$ cat config.mk
export PLATFORM = ihp-sg13g2
export DESIGN_NAME = coin_accumulator
export DESIGN_NICKNAME = d
export VERILOG_FILES = /design/src/rtl/coin_accumulator.sv
export SDC_FILE = /design/constraint.sdc
export NUM_CORES = 1
export LEC_CHECK = 0
export ABC_CLOCK_PERIOD_IN_PS = 3800
export BUFFER_PORTS_ARGS = -buffer_cell sg13g2_buf_2
export CAP_MARGIN = 5
export CORE_AREA = 24 24 87 90
export DETAILED_ROUTE_END_ITERATION = 8
export DIE_AREA = 0 0 111 114
export PLACE_DENSITY = 0.72
export REMOVE_ABC_BUFFERS = 1
export SKIP_CTS_REPAIR_TIMING = 1
export SLEW_MARGIN = 25
export SYNTH_ARGS = -nofsm -noshare
export SYNTH_HDL_FRONTEND = slang
export SYNTH_SLANG_ARGS = --single-unit
$ cat constraint.sdc
create_clock -name clk -period 3.8 [get_ports clk]
set_clock_uncertainty 0.05 [all_clocks]
set_input_delay 0.76 -clock clk [delete_from_list [all_inputs] [get_ports clk]]
set_output_delay 0.76 -clock clk [all_outputs]
set_load 0.02 [all_outputs]
$ cat src/rtl/coin_accumulator.sv
// coin_accumulator: running credit register fed by coin insertions and
// vend-controller deductions, with overflow/reject signalling toward the
// amount representation stage.
// Optional feature macro: COIN_SATURATE_EN (an overflowing coin clamps the
// credit at MAX_AMOUNT instead of being returned).
module coin_accumulator #(
    parameter int unsigned WIDTH      = 5,
    parameter int unsigned MAX_AMOUNT = 31
) (
    input  logic             clk,
    input  logic             rst_n,
    input  logic             coin_valid,
    input  logic [1:0]       coin_sel,
    output logic             coin_ready,
    input  logic             clear,
    input  logic             deduct_valid,
    input  logic [WIDTH-1:0] deduct_amount,
    output logic             deduct_done,
    output logic             deduct_err,
    output logic [WIDTH-1:0] amount,
    output logic             overflow,
    output logic             coin_reject,
    output logic [1:0]       state
);

    localparam int unsigned SUM_W = WIDTH + 1;
    localparam logic [WIDTH-1:0] MAX_VAL = WIDTH'(MAX_AMOUNT);
    localparam logic [SUM_W-1:0] MAX_SUM = SUM_W'(MAX_AMOUNT);

    typedef enum logic [1:0] {
        ST_IDLE   = 2'b00,
        ST_CREDIT = 2'b01,
        ST_FULL   = 2'b10
    } state_t;

    state_t           state_q;
    state_t           state_d;
    logic [WIDTH-1:0] amount_d;
    logic [SUM_W-1:0] coin_value;
    logic [SUM_W-1:0] sum;
    logic             done_d;
    logic             err_d;
    logic             overflow_d;
    logic             reject_d;

    assign state = state_q;

    // A coin may only be taken when no higher-priority request is present and credit is not full
    assign coin_ready = !clear && !deduct_valid && (state_q != ST_FULL);

    // Decode the coin denomination in NIS
    always_comb begin
        coin_value = SUM_W'(1);
        case (coin_sel)
            2'b00:   coin_value = SUM_W'(1);
            2'b01:   coin_value = SUM_W'(2);
            2'b10:   coin_value = SUM_W'(5);
            default: coin_value = SUM_W'(10);
        endcase
    end

    // One bit wider than the register so an overflowing coin is detectable
    assign sum = SUM_W'(amount) + coin_value;

    // Next credit and event pulses: clear beats deduct beats coin
    always_comb begin
        amount_d   = amount;
        done_d     = 1'b0;
        err_d      = 1'b0;
        overflow_d = 1'b0;
        reject_d   = 1'b0;
        if (clear) begin
            amount_d = '0;
        end else if (deduct_valid) begin
            if (deduct_amount <= amount) begin
                amount_d = amount - deduct_amount;
                done_d   = 1'b1;
            end else begin
                err_d = 1'b1;
            end
        end else if (coin_valid && coin_ready) begin
            if (sum <= MAX_SUM) begin
                amount_d = sum[WIDTH-1:0];
            end else begin
                overflow_d = 1'b1;
`ifdef COIN_SATURATE_EN
                amount_d = MAX_VAL;
`else
                reject_d = 1'b1;
`endif
            end
        end
    end

    // State classification of the credit that will be stored on this edge
    always_comb begin
        state_d = ST_CREDIT;
        if (amount_d == '0) begin
            state_d = ST_IDLE;
        end else if (amount_d == MAX_VAL) begin
            state_d = ST_FULL;
        end
    end

    // Credit, state and one-cycle pulse registers
    always_ff @(posedge clk or negedge rst_n) begin
        if (!rst_n) begin
            amount      <= '0;
            state_q     <= ST_IDLE;
            deduct_done <= 1'b0;
            deduct_err  <= 1'b0;
            overflow    <= 1'b0;
            coin_reject <= 1'b0;
        end else begin
            amount      <= amount_d;
            state_q     <= state_d;
            deduct_done <= done_d;
            deduct_err  <= err_d;
            overflow    <= overflow_d;
            coin_reject <= reject_d;
        end
    end

endmodule

$ cat ihp-sg13g2_excerpts/config.mk
# Excerpt of ihp-sg13g2/config.mk
# A value set with ?= is a default, which the design's own settings replace.
export DONT_USE_CELLS += \
sg13g2_lgcp_1 \
sg13g2_sighold \
sg13g2_slgcp_1 \
sg13g2_dfrbp_2
export CORE_MARGIN ?= 17.5
export PLACE_DENSITY ?= 0.65
export MIN_ROUTING_LAYER    ?= Metal2
export MAX_ROUTING_LAYER    ?= Metal5
$ cat ihp-sg13g2_excerpts/tech.lef
# Excerpt of ihp-sg13g2/lef/sg13g2_tech.lef
LAYER Metal2
  TYPE ROUTING ;
  DIRECTION VERTICAL ;
  PITCH 0.48 ;
  WIDTH 0.20 ;
END Metal2
LAYER Metal3
  TYPE ROUTING ;
  DIRECTION HORIZONTAL ;
  PITCH 0.42 ;
  WIDTH 0.20 ;
END Metal3
LAYER Metal4
  TYPE ROUTING ;
  DIRECTION VERTICAL ;
  PITCH 0.48 ;
  WIDTH 0.20 ;
END Metal4
LAYER Metal5
  TYPE ROUTING ;
  DIRECTION HORIZONTAL ;
  PITCH 0.42 ;
  WIDTH 0.20 ;
END Metal5
# Excerpt of ihp-sg13g2/lef/sg13g2_stdcell.lef
SITE CoreSite
  CLASS CORE ;
  SIZE 0.48 BY 3.78 ;
END CoreSite
$ cat ihp-sg13g2_excerpts/setRC.tcl
# Excerpt of ihp-sg13g2/setRC.tcl
# Resistance in kohm and capacitance in pF, per um of wire. Final timing uses extracted values instead.
set_layer_rc -layer Metal2 -resistance 2.53519E-03 -capacitance 1.69121E-04
set_layer_rc -layer Metal3 -resistance 1.54329E-03 -capacitance 1.82832E-04
set_layer_rc -layer Metal4 -resistance 6.31424E-04 -capacitance 1.66454E-04
set_layer_rc -layer Metal5 -resistance 6.84051E-04 -capacitance 8.57431E-05
set_wire_rc -signal -resistance 2.07259E-03 -capacitance 1.73072E-04
set_wire_rc -clock -resistance 2.48603E-03 -capacitance 1.44812E-04
$ cat ihp-sg13g2_excerpts/cells.lib
/* An excerpt, not the whole library; the values are those that the flow read. It holds, for a
   selection of cell families, the type with the most instances after synthesis (run 1). It also
   covers part of the worst setup path after layout (run 1). Some of that path's arcs have their
   delay table, in full. Further tables are examples, with their first few index points only.
   Everything else is left out. */
/* ihp-sg13g2/lib/sg13g2_stdcell_typ_1p20V_25C.lib */
library (sg13g2_stdcell_typ_1p20V_25C) {
  delay_model : table_lookup;
  capacitive_load_unit (1,pf);
  leakage_power_unit : "1pW";
  time_unit : "1ns";
  voltage_unit : "1V";
  nom_temperature : 25;
  nom_voltage : 1.2;
  operating_conditions (sg13g2_stdcell_typ_1p20V_25C) {
    process : 1;
    temperature : 25;
    voltage : 1.2;
  }
  lu_table_template (TIMING_DELAY_7x7ds1) {
    variable_1 : input_net_transition;
    variable_2 : total_output_net_capacitance;
  }
  power_lut_template (passive_POWER_7x1ds1) {
    variable_1 : input_transition_time;
  }
  cell (sg13g2_a21oi_1) {
    area : 9.072;
    cell_leakage_power : 114.477;
    pin (Y) {
      direction : "output";
      function : "!((A1*A2)+B1)";
    }
    pin (A1) {
      direction : "input";
      capacitance : 0.00301392;
      rise_capacitance : 0.00298592;
      fall_capacitance : 0.00304192;
    }
    pin (A2) {
      direction : "input";
      capacitance : 0.00304949;
      rise_capacitance : 0.00309582;
      fall_capacitance : 0.00300316;
    }
    pin (B1) {
      direction : "input";
      capacitance : 0.00287829;
      rise_capacitance : 0.0029488;
      fall_capacitance : 0.00280779;
    }
  }
  cell (sg13g2_and4_1) {
    area : 14.5152;
    pin (X) {
      direction : "output";
      function : "(A*B*C*D)";
      timing () {
        related_pin : "C";
        timing_sense : positive_unate;
        timing_type : combinational;
        cell_rise (TIMING_DELAY_7x7ds1) {
          index_1 ("0.0186, 0.0966, 0.174, 0.3294, 0.6408, 1.263, 2.5074");
          index_2 ("0.001, 0.0234, 0.039, 0.0648, 0.108, 0.18, 0.3");
          values ( \
            "0.135677, 0.218892, 0.264012, 0.336482, 0.456441, 0.65585, 0.988265", \
            "0.163985, 0.247489, 0.292928, 0.36531, 0.48539, 0.684994, 1.01794", \
            "0.185561, 0.270213, 0.315775, 0.388469, 0.508559, 0.708161, 1.04128", \
            "0.219531, 0.307341, 0.353256, 0.42628, 0.546785, 0.74646, 1.07889", \
            "0.270197, 0.363509, 0.410133, 0.483019, 0.603446, 0.803371, 1.13614", \
            "0.337828, 0.445484, 0.495133, 0.56716, 0.688023, 0.887675, 1.21953", \
            "0.431613, 0.562597, 0.6174, 0.694354, 0.817206, 1.01706, 1.35046" \
          );
        }
      }
    }
    pin (A) {
      direction : "input";
      capacitance : 0.00236977;
      rise_capacitance : 0.0023564;
      fall_capacitance : 0.00238314;
    }
    pin (B) {
      direction : "input";
      capacitance : 0.00249579;
      rise_capacitance : 0.00253026;
      fall_capacitance : 0.00246131;
    }
    pin (C) {
      direction : "input";
      capacitance : 0.00249119;
      rise_capacitance : 0.00253497;
      fall_capacitance : 0.00244741;
    }
    pin (D) {
      direction : "input";
      capacitance : 0.00249915;
      rise_capacitance : 0.00255237;
      fall_capacitance : 0.00244592;
    }
  }
  cell (sg13g2_buf_2) {
    area : 9.072;
    pin (X) {
      direction : "output";
      function : "A";
      timing () {
        related_pin : "A";
        timing_sense : positive_unate;
        timing_type : combinational;
        cell_rise (TIMING_DELAY_7x7ds1) {
          index_1 ("0.0186, 0.0966, 0.174, 0.3294, 0.6408, 1.263, 2.5074");
          index_2 ("0.001, 0.0468, 0.078, 0.1296, 0.216, 0.36, 0.6");
          values ( \
            "0.0560683, 0.126202, 0.169967, 0.241918, 0.362315, 0.562233, 0.895548", \
            "0.0935084, 0.164723, 0.20844, 0.280341, 0.400506, 0.601202, 0.934418", \
            "0.117733, 0.190429, 0.234213, 0.306203, 0.42641, 0.626761, 0.960431", \
            "0.152792, 0.229717, 0.272788, 0.344359, 0.46425, 0.664215, 0.997503", \
            "0.200937, 0.287749, 0.330368, 0.401223, 0.520785, 0.719891, 1.05289", \
            "0.26609, 0.368462, 0.411913, 0.48229, 0.601108, 0.800279, 1.13212", \
            "0.354724, 0.48041, 0.528316, 0.600564, 0.719995, 0.917843, 1.24889" \
          );
        }
      }
    }
    pin (A) {
      direction : "input";
      capacitance : 0.00261926;
      rise_capacitance : 0.002663;
      fall_capacitance : 0.00257552;
    }
  }
  cell (sg13g2_dfrbpq_1) {
    area : 48.9888;
    cell_leakage_power : 510.516;
    pin (Q) {
      direction : "output";
      function : "IQ";
    }
    pin (CLK) {
      direction : "input";
      capacitance : 0.00276968;
      rise_capacitance : 0.00296935;
      fall_capacitance : 0.00253673;
      internal_power () {
        rise_power (passive_POWER_7x1ds1) {
          index_1 ("0.0186, 0.0966, 0.174");
          values ( \
            "0.0110468, 0.0106605, 0.0106869" \
          );
        }
      }
    }
    pin (D) {
      direction : "input";
      capacitance : 0.00141962;
      rise_capacitance : 0.00140953;
      fall_capacitance : 0.00142972;
    }
    pin (RESET_B) {
      direction : "input";
      capacitance : 0.00508666;
      rise_capacitance : 0.00509659;
      fall_capacitance : 0.00507838;
    }
    ff (IQ,IQN) {
      clear : "RESET_B'";
      clocked_on : "CLK";
      next_state : "D";
    }
  }
  cell (sg13g2_inv_1) {
    area : 5.4432;
    cell_leakage_power : 63.0032;
    pin (Y) {
      direction : "output";
      function : "!(A)";
    }
    pin (A) {
      direction : "input";
      capacitance : 0.00286745;
      rise_capacitance : 0.0029192;
      fall_capacitance : 0.00281571;
    }
  }
  cell (sg13g2_nand2b_1) {
    area : 9.072;
    cell_leakage_power : 128.618;
    pin (Y) {
      direction : "output";
      function : "!(!A_N*B)";
    }
    pin (A_N) {
      direction : "input";
      capacitance : 0.00224218;
      rise_capacitance : 0.0022721;
      fall_capacitance : 0.00221226;
    }
    pin (B) {
      direction : "input";
      capacitance : 0.00302537;
      rise_capacitance : 0.00314371;
      fall_capacitance : 0.00290704;
    }
  }
  cell (sg13g2_o21ai_1) {
    area : 9.072;
    cell_leakage_power : 126.64;
    pin (Y) {
      direction : "output";
      function : "!((A1+A2)*B1)";
      timing () {
        related_pin : "A2";
        timing_sense : negative_unate;
        timing_type : combinational;
        cell_fall (TIMING_DELAY_7x7ds1) {
          index_1 ("0.0186, 0.0966, 0.174, 0.3294, 0.6408, 1.263, 2.5074");
          index_2 ("0.001, 0.0234, 0.039, 0.0648, 0.108, 0.18, 0.3");
          values ( \
            "0.0393224, 0.133673, 0.19786, 0.304057, 0.481726, 0.777599, 1.27088", \
            "0.0625656, 0.168741, 0.233757, 0.340186, 0.518086, 0.81456, 1.30742", \
            "0.0752713, 0.197652, 0.26575, 0.373535, 0.551716, 0.848064, 1.34173", \
            "0.0903018, 0.244209, 0.320506, 0.435625, 0.617644, 0.914489, 1.40805", \
            "0.105905, 0.314431, 0.408094, 0.540585, 0.739224, 1.04678, 1.54334", \
            "0.119384, 0.412472, 0.536391, 0.703169, 0.938571, 1.28172, 1.80436", \
            "0.127418, 0.532428, 0.707497, 0.935265, 1.23622, 1.65535, 2.25106" \
          );
        }
      }
    }
    pin (A1) {
      direction : "input";
      capacitance : 0.00337155;
      rise_capacitance : 0.00346418;
      fall_capacitance : 0.00327892;
    }
    pin (A2) {
      direction : "input";
      capacitance : 0.0033406;
      rise_capacitance : 0.00352754;
      fall_capacitance : 0.00315366;
    }
    pin (B1) {
      direction : "input";
      capacitance : 0.00320963;
      rise_capacitance : 0.00329962;
      fall_capacitance : 0.00311964;
    }
  }
}
Yosys cells after proc, flatten, opt, wreduce, memory -nomap -nowiden. Index checks and enable logic that the tools add are counted. W data, S select, Z words.

Output and inout port bits: 12. Register bits after elaboration: 10. Word-level logic and storage cells: 38. Input port bits: 12.

Eq/ne operators: 4. Magnitude comparators: 2. Add/subtract/negate cells: 2. Multiplexer cells: 18. Reduce and logical (&&, ||, !) cells: 7.

Operators with widths (count): $mux W5 (5); $pmux W4 S3 (1); $mux W1 (10); $add A5 B6 Y6 (1); $le A6 B5 Y1 const B (1); $eq A5 B5 Y1 const B (1); $le A5 B5 Y1 (1); $logic_not A5 Y1 (1); $sub A5 B5 Y5 (1); $mux W2 (2); $logic_and A1 B1 Y1 (3); $eq A2 B1 Y1 const B (1); $eq A2 B2 Y1 const B (1); $logic_not A1 Y1 (2); $logic_not A2 Y1 (1); $ne A2 B2 Y1 const B (1).

Logic depth before layout (Yosys ltp). Gate-level depths: netlist (run 1).

Depth in word-level cells: 11. Depth in mapped cells: 10. Depth with buffers taken out: 8.

Least setup slack after synthesis (run 1). Ideal clock, no wire load.

Path type: input to register. From: input port deduct_amount[0]. To: register state_q[1], in the netlist state[1]. Setup time: 0.117 ns. Required time: 3.633 ns. Stages on the path: 8. Setup slack: 1.922 ns. Arrival: 1.711 ns. Buffers on the path: 0. Cells stage by stage: nand2b_2 > a21o_1 > a221oi_1 > or2_2 > o21ai_1 > o21ai_1 > and4_1 > and2_1.

Longest elaborated chain between the ends: 7. Elaborated cells on any way between the ends: 9. Those cells by class: 1 x add/sub; 1 x order compare; 1 x eq/ne; 5 x mux; 1 x reduce/logical.

RTL lines: start: declaration (RTL line 17) `input logic [WIDTH-1:0] deduct_amount,`; $sub A5 B5 Y5 or $le A5 B5 Y1 (tied branches) (RTL line 76, 75); $mux W5 (*) (RTL line 75) `if (deduct_amount <= amount) begin`; $mux W5 (*) (RTL line 74) `end else if (deduct_valid) begin`; $mux W5 (*) (RTL line 72) `if (clear) begin`; $eq A5 B5 Y1 (RTL line 100) `end else if (amount_d == MAX_VAL) begin`; $mux W2 (RTL line 100); $mux W2 (*) (RTL line 98) `if (amount_d == '0) begin`; via state_d[1] (RTL line 37) `state_t state_d;`; end signal: assignment (RTL line 116) `state_q <= state_d;`; end: declaration (RTL line 36) `state_t state_q;`.

The timed path passes the listed nets; every way through them passes the cells marked *.

Final worst setup path (run 1).
From: input port coin_sel[0]. To: register state_q[1], in the netlist state[1].

Longest elaborated chain between the ends: 11. Elaborated cells on any way between the ends: 14. Those cells by class: 1 x add/sub; 1 x order compare; 3 x eq/ne; 7 x mux; 2 x reduce/logical.

RTL lines: start: declaration (RTL line 13) `input logic [1:0] coin_sel,`; $eq A2 B2 Y1, or another cell as far along (RTL line 54) `case (coin_sel)`; $pmux W4 S3 (*) (RTL line 54); $add A5 B6 Y6 (*) (RTL line 63) `assign sum = SUM_W'(amount) + coin_value;`; $le A6 B5 Y1 (RTL line 82) `if (sum <= MAX_SUM) begin`; $mux W5 (*) (RTL line 82); $mux W5 (*) (RTL line 81) `end else if (coin_valid && coin_ready) begin`; $mux W5 (*) (RTL line 74); $mux W5 (*) (RTL line 72); via amount_d[0] (RTL line 38) `logic [WIDTH-1:0] amount_d;`; $eq A5 B5 Y1 (RTL line 100); $mux W2 (RTL line 100); $mux W2 (*) (RTL line 98); via state_d[1] (RTL line 37).

Marked as above.

Use of the excerpt's cells after synthesis (run 1).
Cells by type: a21oi_1 (count 11, area 99.8 um^2); dfrbpq_1 (count 10, area 489.9 um^2); o21ai_1 (count 9, area 81.6 um^2); nand2b_1 (count 8, area 72.6 um^2); inv_1 (count 8, area 43.5 um^2); buf_2 (count 2, area 18.1 um^2); and4_1 (count 1, area 14.5 um^2); types not in the excerpt (23) (count 61, area 660.4 um^2); all cells (count 110, area 1480.5 um^2).

Slew, load and delay along the final worst setup path (run 1). Loads are pin plus wire capacitance. Wire resistance can move a delay away from a plain table lookup.

Path type: input to register. Arrival at the input port: 0.7600 ns.

Arc by arc: buf_2 (pins A->X, edge in and out rise->rise, wire delay to the input 0.0000 ns, input transition 0.0001 ns, load capacitance 0.0256 pF, cell delay 0.0847 ns, arrival at the output 0.8447 ns); o21ai_1 (pins A2->Y, edge in and out rise->fall, wire delay to the input 0.0002 ns, input transition 0.0611 ns, load capacitance 0.0041 pF, cell delay 0.0658 ns, arrival at the output 0.9108 ns); a221oi_1 (pins A2->Y, edge in and out fall->rise, wire delay to the input 0.0000 ns, input transition 0.0554 ns, load capacitance 0.0326 pF, cell delay 0.4135 ns, arrival at the output 1.3244 ns); nand3_1 (pins C->Y, edge in and out rise->fall, wire delay to the input 0.0006 ns, input transition 0.4558 ns, load capacitance 0.0039 pF, cell delay 0.1601 ns, arrival at the output 1.4850 ns); a21oi_1 (pins A2->Y, edge in and out fall->rise, wire delay to the input 0.0000 ns, input transition 0.0971 ns, load capacitance 0.0076 pF, cell delay 0.1231 ns, arrival at the output 1.6082 ns); a21oi_1 (pins A1->Y, edge in and out rise->fall, wire delay to the input 0.0001 ns, input transition 0.0908 ns, load capacitance 0.0067 pF, cell delay 0.0934 ns, arrival at the output 1.7017 ns); nor3_2 (pins C->Y, edge in and out fall->rise, wire delay to the input 0.0001 ns, input transition 0.0672 ns, load capacitance 0.0174 pF, cell delay 0.1360 ns, arrival at the output 1.8377 ns); and4_1 (pins C->X, edge in and out rise->rise, wire delay to the input 0.0002 ns, input transition 0.1429 ns, load capacitance 0.0070 pF, cell delay 0.1994 ns, arrival at the output 2.0372 ns); and2_1 (pins B->X, edge in and out rise->rise, wire delay to the input 0.0001 ns, input transition 0.0547 ns, load capacitance 0.0024 pF, cell delay 0.0894 ns, arrival at the output 2.1267 ns).

Arrival: 2.1267 ns. Required time: 3.7881 ns. Setup slack: 1.6615 ns.

==> impl_metrics.csv, run 1 <==
group,metric,value,unit
run_status,outcome,"complete, no violations",
final_layout,final_nets,150,
die,floorplan.io_pins,24,
synthesis,dominantRegCellSynth,"dfrbpq_1",
placed_design,detailed_place_hpwl,2730,um
detailed_routing,ant_nets,0,
clocking,root_buffer,"buf_2",
synthesis,postSynthAreaPerCell,13.5,um2
global_routing,global_router_s_overall_resource_usage,3.62,%
timing,drv_fanout,0,
timing,final_min_period_over_clock_period,56.3,%
detailed_routing,dr.pass1.iters,4,
global_routing,grt_start_max_net_pins,9,
timing,final_report_setup_violation_count,0,
timing,timing.setup.tns,0,ps
hold_path,min-delay-path-class,"flop to flop",
die,initial_core_util,38.9,%
critical_path,data_arrival_time_of_the_critical_path,2130,ps
timing,final-max-slew-violation-count,0,
global_routing,antenna_violations_before_repair,0,
clocking,clock_tree_from_tritoncts,"done",
die,core-area,3800,um2
synthesis,distinct_cells_synth,30,
detailed_routing,drt-metal2-wl,1730,um
global_routing,grt_pass1_vias,827,
placed_design,pre_cts_ws,1550,ps
clocking,cts_made_buffers,3,
power_and_ir_drop,ir_drop,542,uV
clocking,h-tree-depth,1,
timing,achievable-frequency,468,MHz
clocking,clockBufferDepth,2,
critical_path,cp.required,3790,ps
synthesis,ys_warn_count,1,
clocking,clkSlewWorstSetupHoldPaths,50,ps
global_routing,gr_overflow_total,0,
detailed_routing,wl_metal4,86,um
die,fp_rows,16,
timing,worst-slew-pin-transition,456,ps
critical_path,criticalPathCategory,"primary input to flop",
critical_path,highest_net_fanout_along_the_worst_path,7,
power_and_ir_drop,pwr_cell_area,138,nW/um2
synthesis,synth_top_cells_by_count,"a21oi_1 (11), dfrbpq_1 (10), o21ai_1 (9)",
synthesis,synth.largest_area_cell,"dfrbpq_1",
detailed_routing,routed_wl,3220,um
timing,grt_setup_unrepaired,"no",
final_layout,drive_gt1_share,23.5,%
placed_design,globalplace.congestion,0.503,
timing,timing.final.ws_setup,1660,ps
synthesis,syn-cell-area,1480,um2
die,dieArea,12700,um2
clocking,clk_latency,150,ps
final_layout,filler_cell_count,247,
timing,finalHoldViolations,0,
detailed_routing,metal3WireLength,1400,um
die,taps_inserted,0,
detailed_routing,detail_route.iter0.violations,89,
detailed_routing,average_wire_per_standard_cell,23.7,um
synthesis,synth_most_common_cell,"a21oi_1",
synthesis,synth.area.top_cells,"dfrbpq_1 (33%), a21oi_1 (6.7%), o21ai_1 (5.5%)",
global_routing,first_pass_grt_wire_length,5010,um
run,drv.max_cap_violation_count,0,
placed_design,port_buffers,23,
detailed_routing,route.vias.total,821,
timing,clock_period_minus_worst_slack,2140,ps
synthesis,seq_area_frac_synth,33.1,%
detailed_routing,vias_per_cell,6.04,
timing,timing.max_slew.rel_slack,81.8,%
critical_path,setup.worst_path.end_class,"flop",
die,die_w,111,um
power_and_ir_drop,p_leak,137,nW
final_layout,antenna_cells,0,
synthesis,synth.top_cell.area_share,33.1,%
final_layout,syn2layout_area_growth,14.6,%
detailed_routing,maxUsedRoutingLayer,"Metal4",
clocking,clock-sinks,10,
synthesis,synth.ff_latch_count,10,
die,die-height,114,um
detailed_routing,route.detailed.drc,0,
synthesis,synthesis.instances,110,
critical_path,cp-start-kind,"primary input",
[layout by cell type, fill, tap and decap left out, types with 2 or more instances in the layout]
cell type	count
a221oi_1	4
nand2_1	8
mux2_2	2
dfrbpq_1	10
nor2b_1	5
a21o_1	2
nor3_1	4
nand2b_1	8
xnor2_1	5
a21oi_1	11
buf_2	26
o21ai_1	9
nor4_1	2
nand3_1	4
nor2_1	6
buf_1	4
a22oi_1	2
and2_1	6
inv_1	8
[per-layer routing]
layer	track usage, %	vias to the layer above
Metal3	5.60	19
Metal2	9.37	362
Metal5	0	-
Metal4	0	0
Metal1	-	440
[sequential cells by signal, indices dropped and copies added, names as in the netlist]
register / cells
deduct_err: 1
state: 2
deduct_done: 1
coin_reject: 1
amount: 5
[path summary, 6_finish.rpt]
| check | startpoint | endpoint | slack (ps) | cells past startpoint |
|---|---|---|---|---|
| worst max-delay path | coin_sel[0] | state[1] | 1660 | 9 |
| worst min-delay path | amount[4] | coin_reject | 240 | 1 |
| worst max register to register | amount[1] | state[1] | 1970 | 9 |
| worst min register to register | amount[4] | coin_reject | 240 | 1 |
| max in group asynchronous | rst_n | amount[3] | 2730 | 2 |
| min in group asynchronous | rst_n | deduct_done | 770 | 1 |
[layout make-up]
| type | instances | area [um2] | share of cell area (%) |
|---|---|---|---|
| Multi-Input combinational cell | 88 | 898 | 52.9 |
| Sequential cell | 10 | 490 | 28.9 |
| Timing Repair Buffer | 27 | 238 | 14.0 |
| Inverter | 8 | 43.5 | 2.57 |
| Clock buffer | 3 | 27.2 | 1.60 |
[worst max-delay path, stage by stage]
cell and delay [ps]:
buf_2 80, o21ai_1 70, a221oi_1 410, nand3_1 160
a21oi_1 120, a21oi_1 90, nor3_2 140, and4_1 200
and2_1 90
[cells by family after synthesis]
kind of cell	count (synthesis)	synth area share (%)
mux	2	2.70
buf+inv	12	6.25
simple gates	52	32.7
compound gates	28	19.4
xor+xnor	6	5.88
flops	10	33.1
[metrics by stage]
stage	hold WS (ps)	instances	total power, mW	area, um2	util, %
2_1_floorplan	329	106	0.184	1430	-
3_3_place_gp	238	133	0.202	1670	43.9
3_5_place_dp	221	133	0.203	1670	43.9
4_1_cts	238	136	0.235	1700	44.6
5_1_grt	247	136	0.246	1700	44.6
6_report	239	136	0.235	1700	44.6
[power breakdown]
group / internal, mW / switching [mW]
logic: 0.0209 / 0.0283
clock network: 0.0156 / 0.0181
registers: 0.149 / 0.00309
Note: power is estimated with default switching activity, not from simulation.
==> inputs of run 2 (changes only) <==
--- a/config.mk
+++ b/config.mk
@@ -5,13 +5,13 @@
 export SDC_FILE = /design/constraint.sdc
 export NUM_CORES = 1
 export LEC_CHECK = 0
-export ABC_CLOCK_PERIOD_IN_PS = 3800
+export ABC_CLOCK_PERIOD_IN_PS = 1810
 export BUFFER_PORTS_ARGS = -buffer_cell sg13g2_buf_2
 export CAP_MARGIN = 5
 export CORE_AREA = 24 24 87 90
 export DETAILED_ROUTE_END_ITERATION = 8
 export DIE_AREA = 0 0 111 114
-export PLACE_DENSITY = 0.72
+export PLACE_DENSITY = 0.74
 export REMOVE_ABC_BUFFERS = 1
 export SKIP_CTS_REPAIR_TIMING = 1
 export SLEW_MARGIN = 25
==> constraint.sdc (replaced) <==
create_clock -name clk -period 1.81 [get_ports clk]
set_clock_uncertainty 0.05 [all_clocks]
set_input_delay 0.362 -clock clk [delete_from_list [all_inputs] [get_ports clk]]
set_output_delay 0.362 -clock clk [all_outputs]
set_load 0.02 [all_outputs]
==> run 2 against run 1 <==
Effect of this change:
- cell count up 2.2%
- global-route usage up 0.16 points
- critical endpoint is now state[0]
- wire length up 6.0%
- total power up 110%
- critical path type is now flop to flop
- count of clock-buffer cells in the layout unchanged
- first-iteration DRC count up 38%
- worst setup slack worse by 1500 ps
- flip-flop and latch count unchanged
- sequential share of layout area down 0.37 points
==> impl_metrics.csv, run 2 (synthesis gave the netlist of run 1 again) <==
group,metric,value,unit
critical_path,data_arrival_time_of_the_critical_path,1610,ps
hold_path,worst_hold_path_cells,2,
placed_design,detailed_place_hpwl,2840,um
power_and_ir_drop,power.share.switching,22.2,%
timing,timing.setup.tns,0,ps
die,die_w,111,um
detailed_routing,route.vias.total,876,
timing,final_min_period_over_clock_period,90.2,%
critical_path,reg2reg_depth,8,
timing,final-max-slew-violation-count,0,
critical_path,cp.required,1790,ps
die,floorplan.io_pins,24,
clocking,root_buffer,"buf_2",
timing,finalHoldViolations,0,
detailed_routing,average_wire_per_standard_cell,24.5,um
final_layout,final_nets,153,
global_routing,antenna_violations_before_repair,0,
final_layout,postLayoutCellArea,1720,um2
global_routing,global_router_s_overall_resource_usage,3.77,%
clocking,h-tree-depth,1,
final_layout,drive_gt1_share,23.0,%
die,taps_inserted,0,
critical_path,highest_net_fanout_along_the_worst_path,7,
placed_design,port_buffers,23,
placed_design,pre_cts_ws,67.6,ps
timing,achievable-frequency,613,MHz
timing,worst-slew-pin-transition,219,ps
timing,timing.max_slew.rel_slack,91.2,%
clocking,clkSlewWorstSetupHoldPaths,60,ps
die,fp_rows,16,
timing,clock_period_minus_worst_slack,1630,ps
clocking,clockBufferDepth,2,
clocking,clock_tree_from_tritoncts,"done",
run_status,outcome,"complete, no violations",
placed_design,globalplace.congestion,0.489,
global_routing,gr_overflow_total,0,
timing,final_report_setup_violation_count,0,
global_routing,first_pass_grt_wire_length,5370,um
power_and_ir_drop,p_switching,0.111,mW
global_routing,grt_pass1_vias,868,
placed_design,placement.cell_area,1690,um2
final_layout,register_with_the_most_flip_flops,"amount",
critical_path,crit_start,"amount[0]",
power_and_ir_drop,comb_power_share,20.9,%
clocking,clock-sinks,10,
clocking,clk_latency,160,ps
final_layout,largest_register_ffs,5,
power_and_ir_drop,p_clk_share,15.3,%
detailed_routing,dr.pass1.iters,4,
clocking,cts_made_buffers,3,
critical_path,critical_r2r_launch,"amount[0]",
detailed_routing,detail_route.iter0.violations,123,
final_layout,syn2layout_area_growth,16.1,%
die,core-area,3800,um2
critical_path,criticalPathCategory,"flop to flop",
detailed_routing,vias_per_cell,6.30,
hold_path,min-delay-path-class,"primary input to flop",
run,drv.max_cap_violation_count,0,
timing,drv_fanout,0,
timing,timing.final.ws_setup,178,ps
die,initial_core_util,38.9,%
final_layout,layout.cells.most_common,"buf_2",
power_and_ir_drop,pwr_cell_area,291,nW/um2
hold_path,hold_path_startpoint,"clear",
timing,grt_setup_unrepaired,"no",
global_routing,grt_start_max_net_pins,9,
detailed_routing,route.detailed.drc,0,
power_and_ir_drop,p_int,0.389,mW
power_and_ir_drop,p_leak,135,nW
critical_path,setup.worst_path.end_class,"flop",
power_and_ir_drop,share_of_total_power_in_sequential_cells,63.8,%
detailed_routing,routed_wl,3410,um
die,die-height,114,um
final_layout,antenna_cells,0,
final_layout,most-common-layout-cells,"buf_2 (26), a21oi_1 (11), dfrbpq_1 (10)",
power_and_ir_drop,ir_drop,2180,uV
die,dieArea,12700,um2
detailed_routing,ant_nets,0,
critical_path,cp-start-kind,"flop",
-- run 2: worst max-delay path, stage by stage, from the launching register on --
cell and delay, ps:
dfrbpq_1 270, nand2b_2 150, a21o_1 140, a221oi_1 110, o21ai_1 180, nor2b_1 180, mux2_2 220, nor3_1 130
a22oi_1 80
-- run 2: area by class of cell --
class,count,area [um2]
Fill cell,250,2080
Multi-Input combinational cell,88,898
Inverter,8,43.5
Timing Repair Buffer,30,259
Sequential cell,10,490
Clock buffer,3,27.2
-- run 2: metal layers --
layer / vias to the layer above / global-route usage (%) / wire, um
Metal2: 405 / 10.9 / 2070
Metal1: 449 / - / -
Metal3: 22 / 5.00 / 1260
Metal5: - / 0 / 0
Metal4: 0 / 0 / 89
-- run 2: final timing paths --
check	to	slack, ps
setup reg to reg	state[0]	180
max in group asynchronous	amount[2]	1100
min in group asynchronous	coin_reject	330
hold reg to reg	coin_reject	410
hold / removal	amount[0]	320
setup / recovery	state[0]	180
-- run 2: power groups by stage --
stage	Sequential (mW)	Combinational (mW)	Clock [mW]
2_1_floorplan	0.330	0.0561	0
3_3_place_gp	0.324	0.0996	0
3_5_place_dp	0.324	0.103	0
4_1_cts	0.319	0.104	0.0783
5_1_grt	0.320	0.116	0.0849
6_report	0.319	0.104	0.0767
-- run 2: through the flow --
stage	util (%)	power, mW	std cells	hold slack, ps
after floorplan	-	0.386	106	329
after detailed placement	44.5	0.427	136	389
after global placement	44.5	0.423	136	393
after global routing	45.2	0.522	139	313
final	45.2	0.500	139	319
after CTS	45.2	0.502	139	313
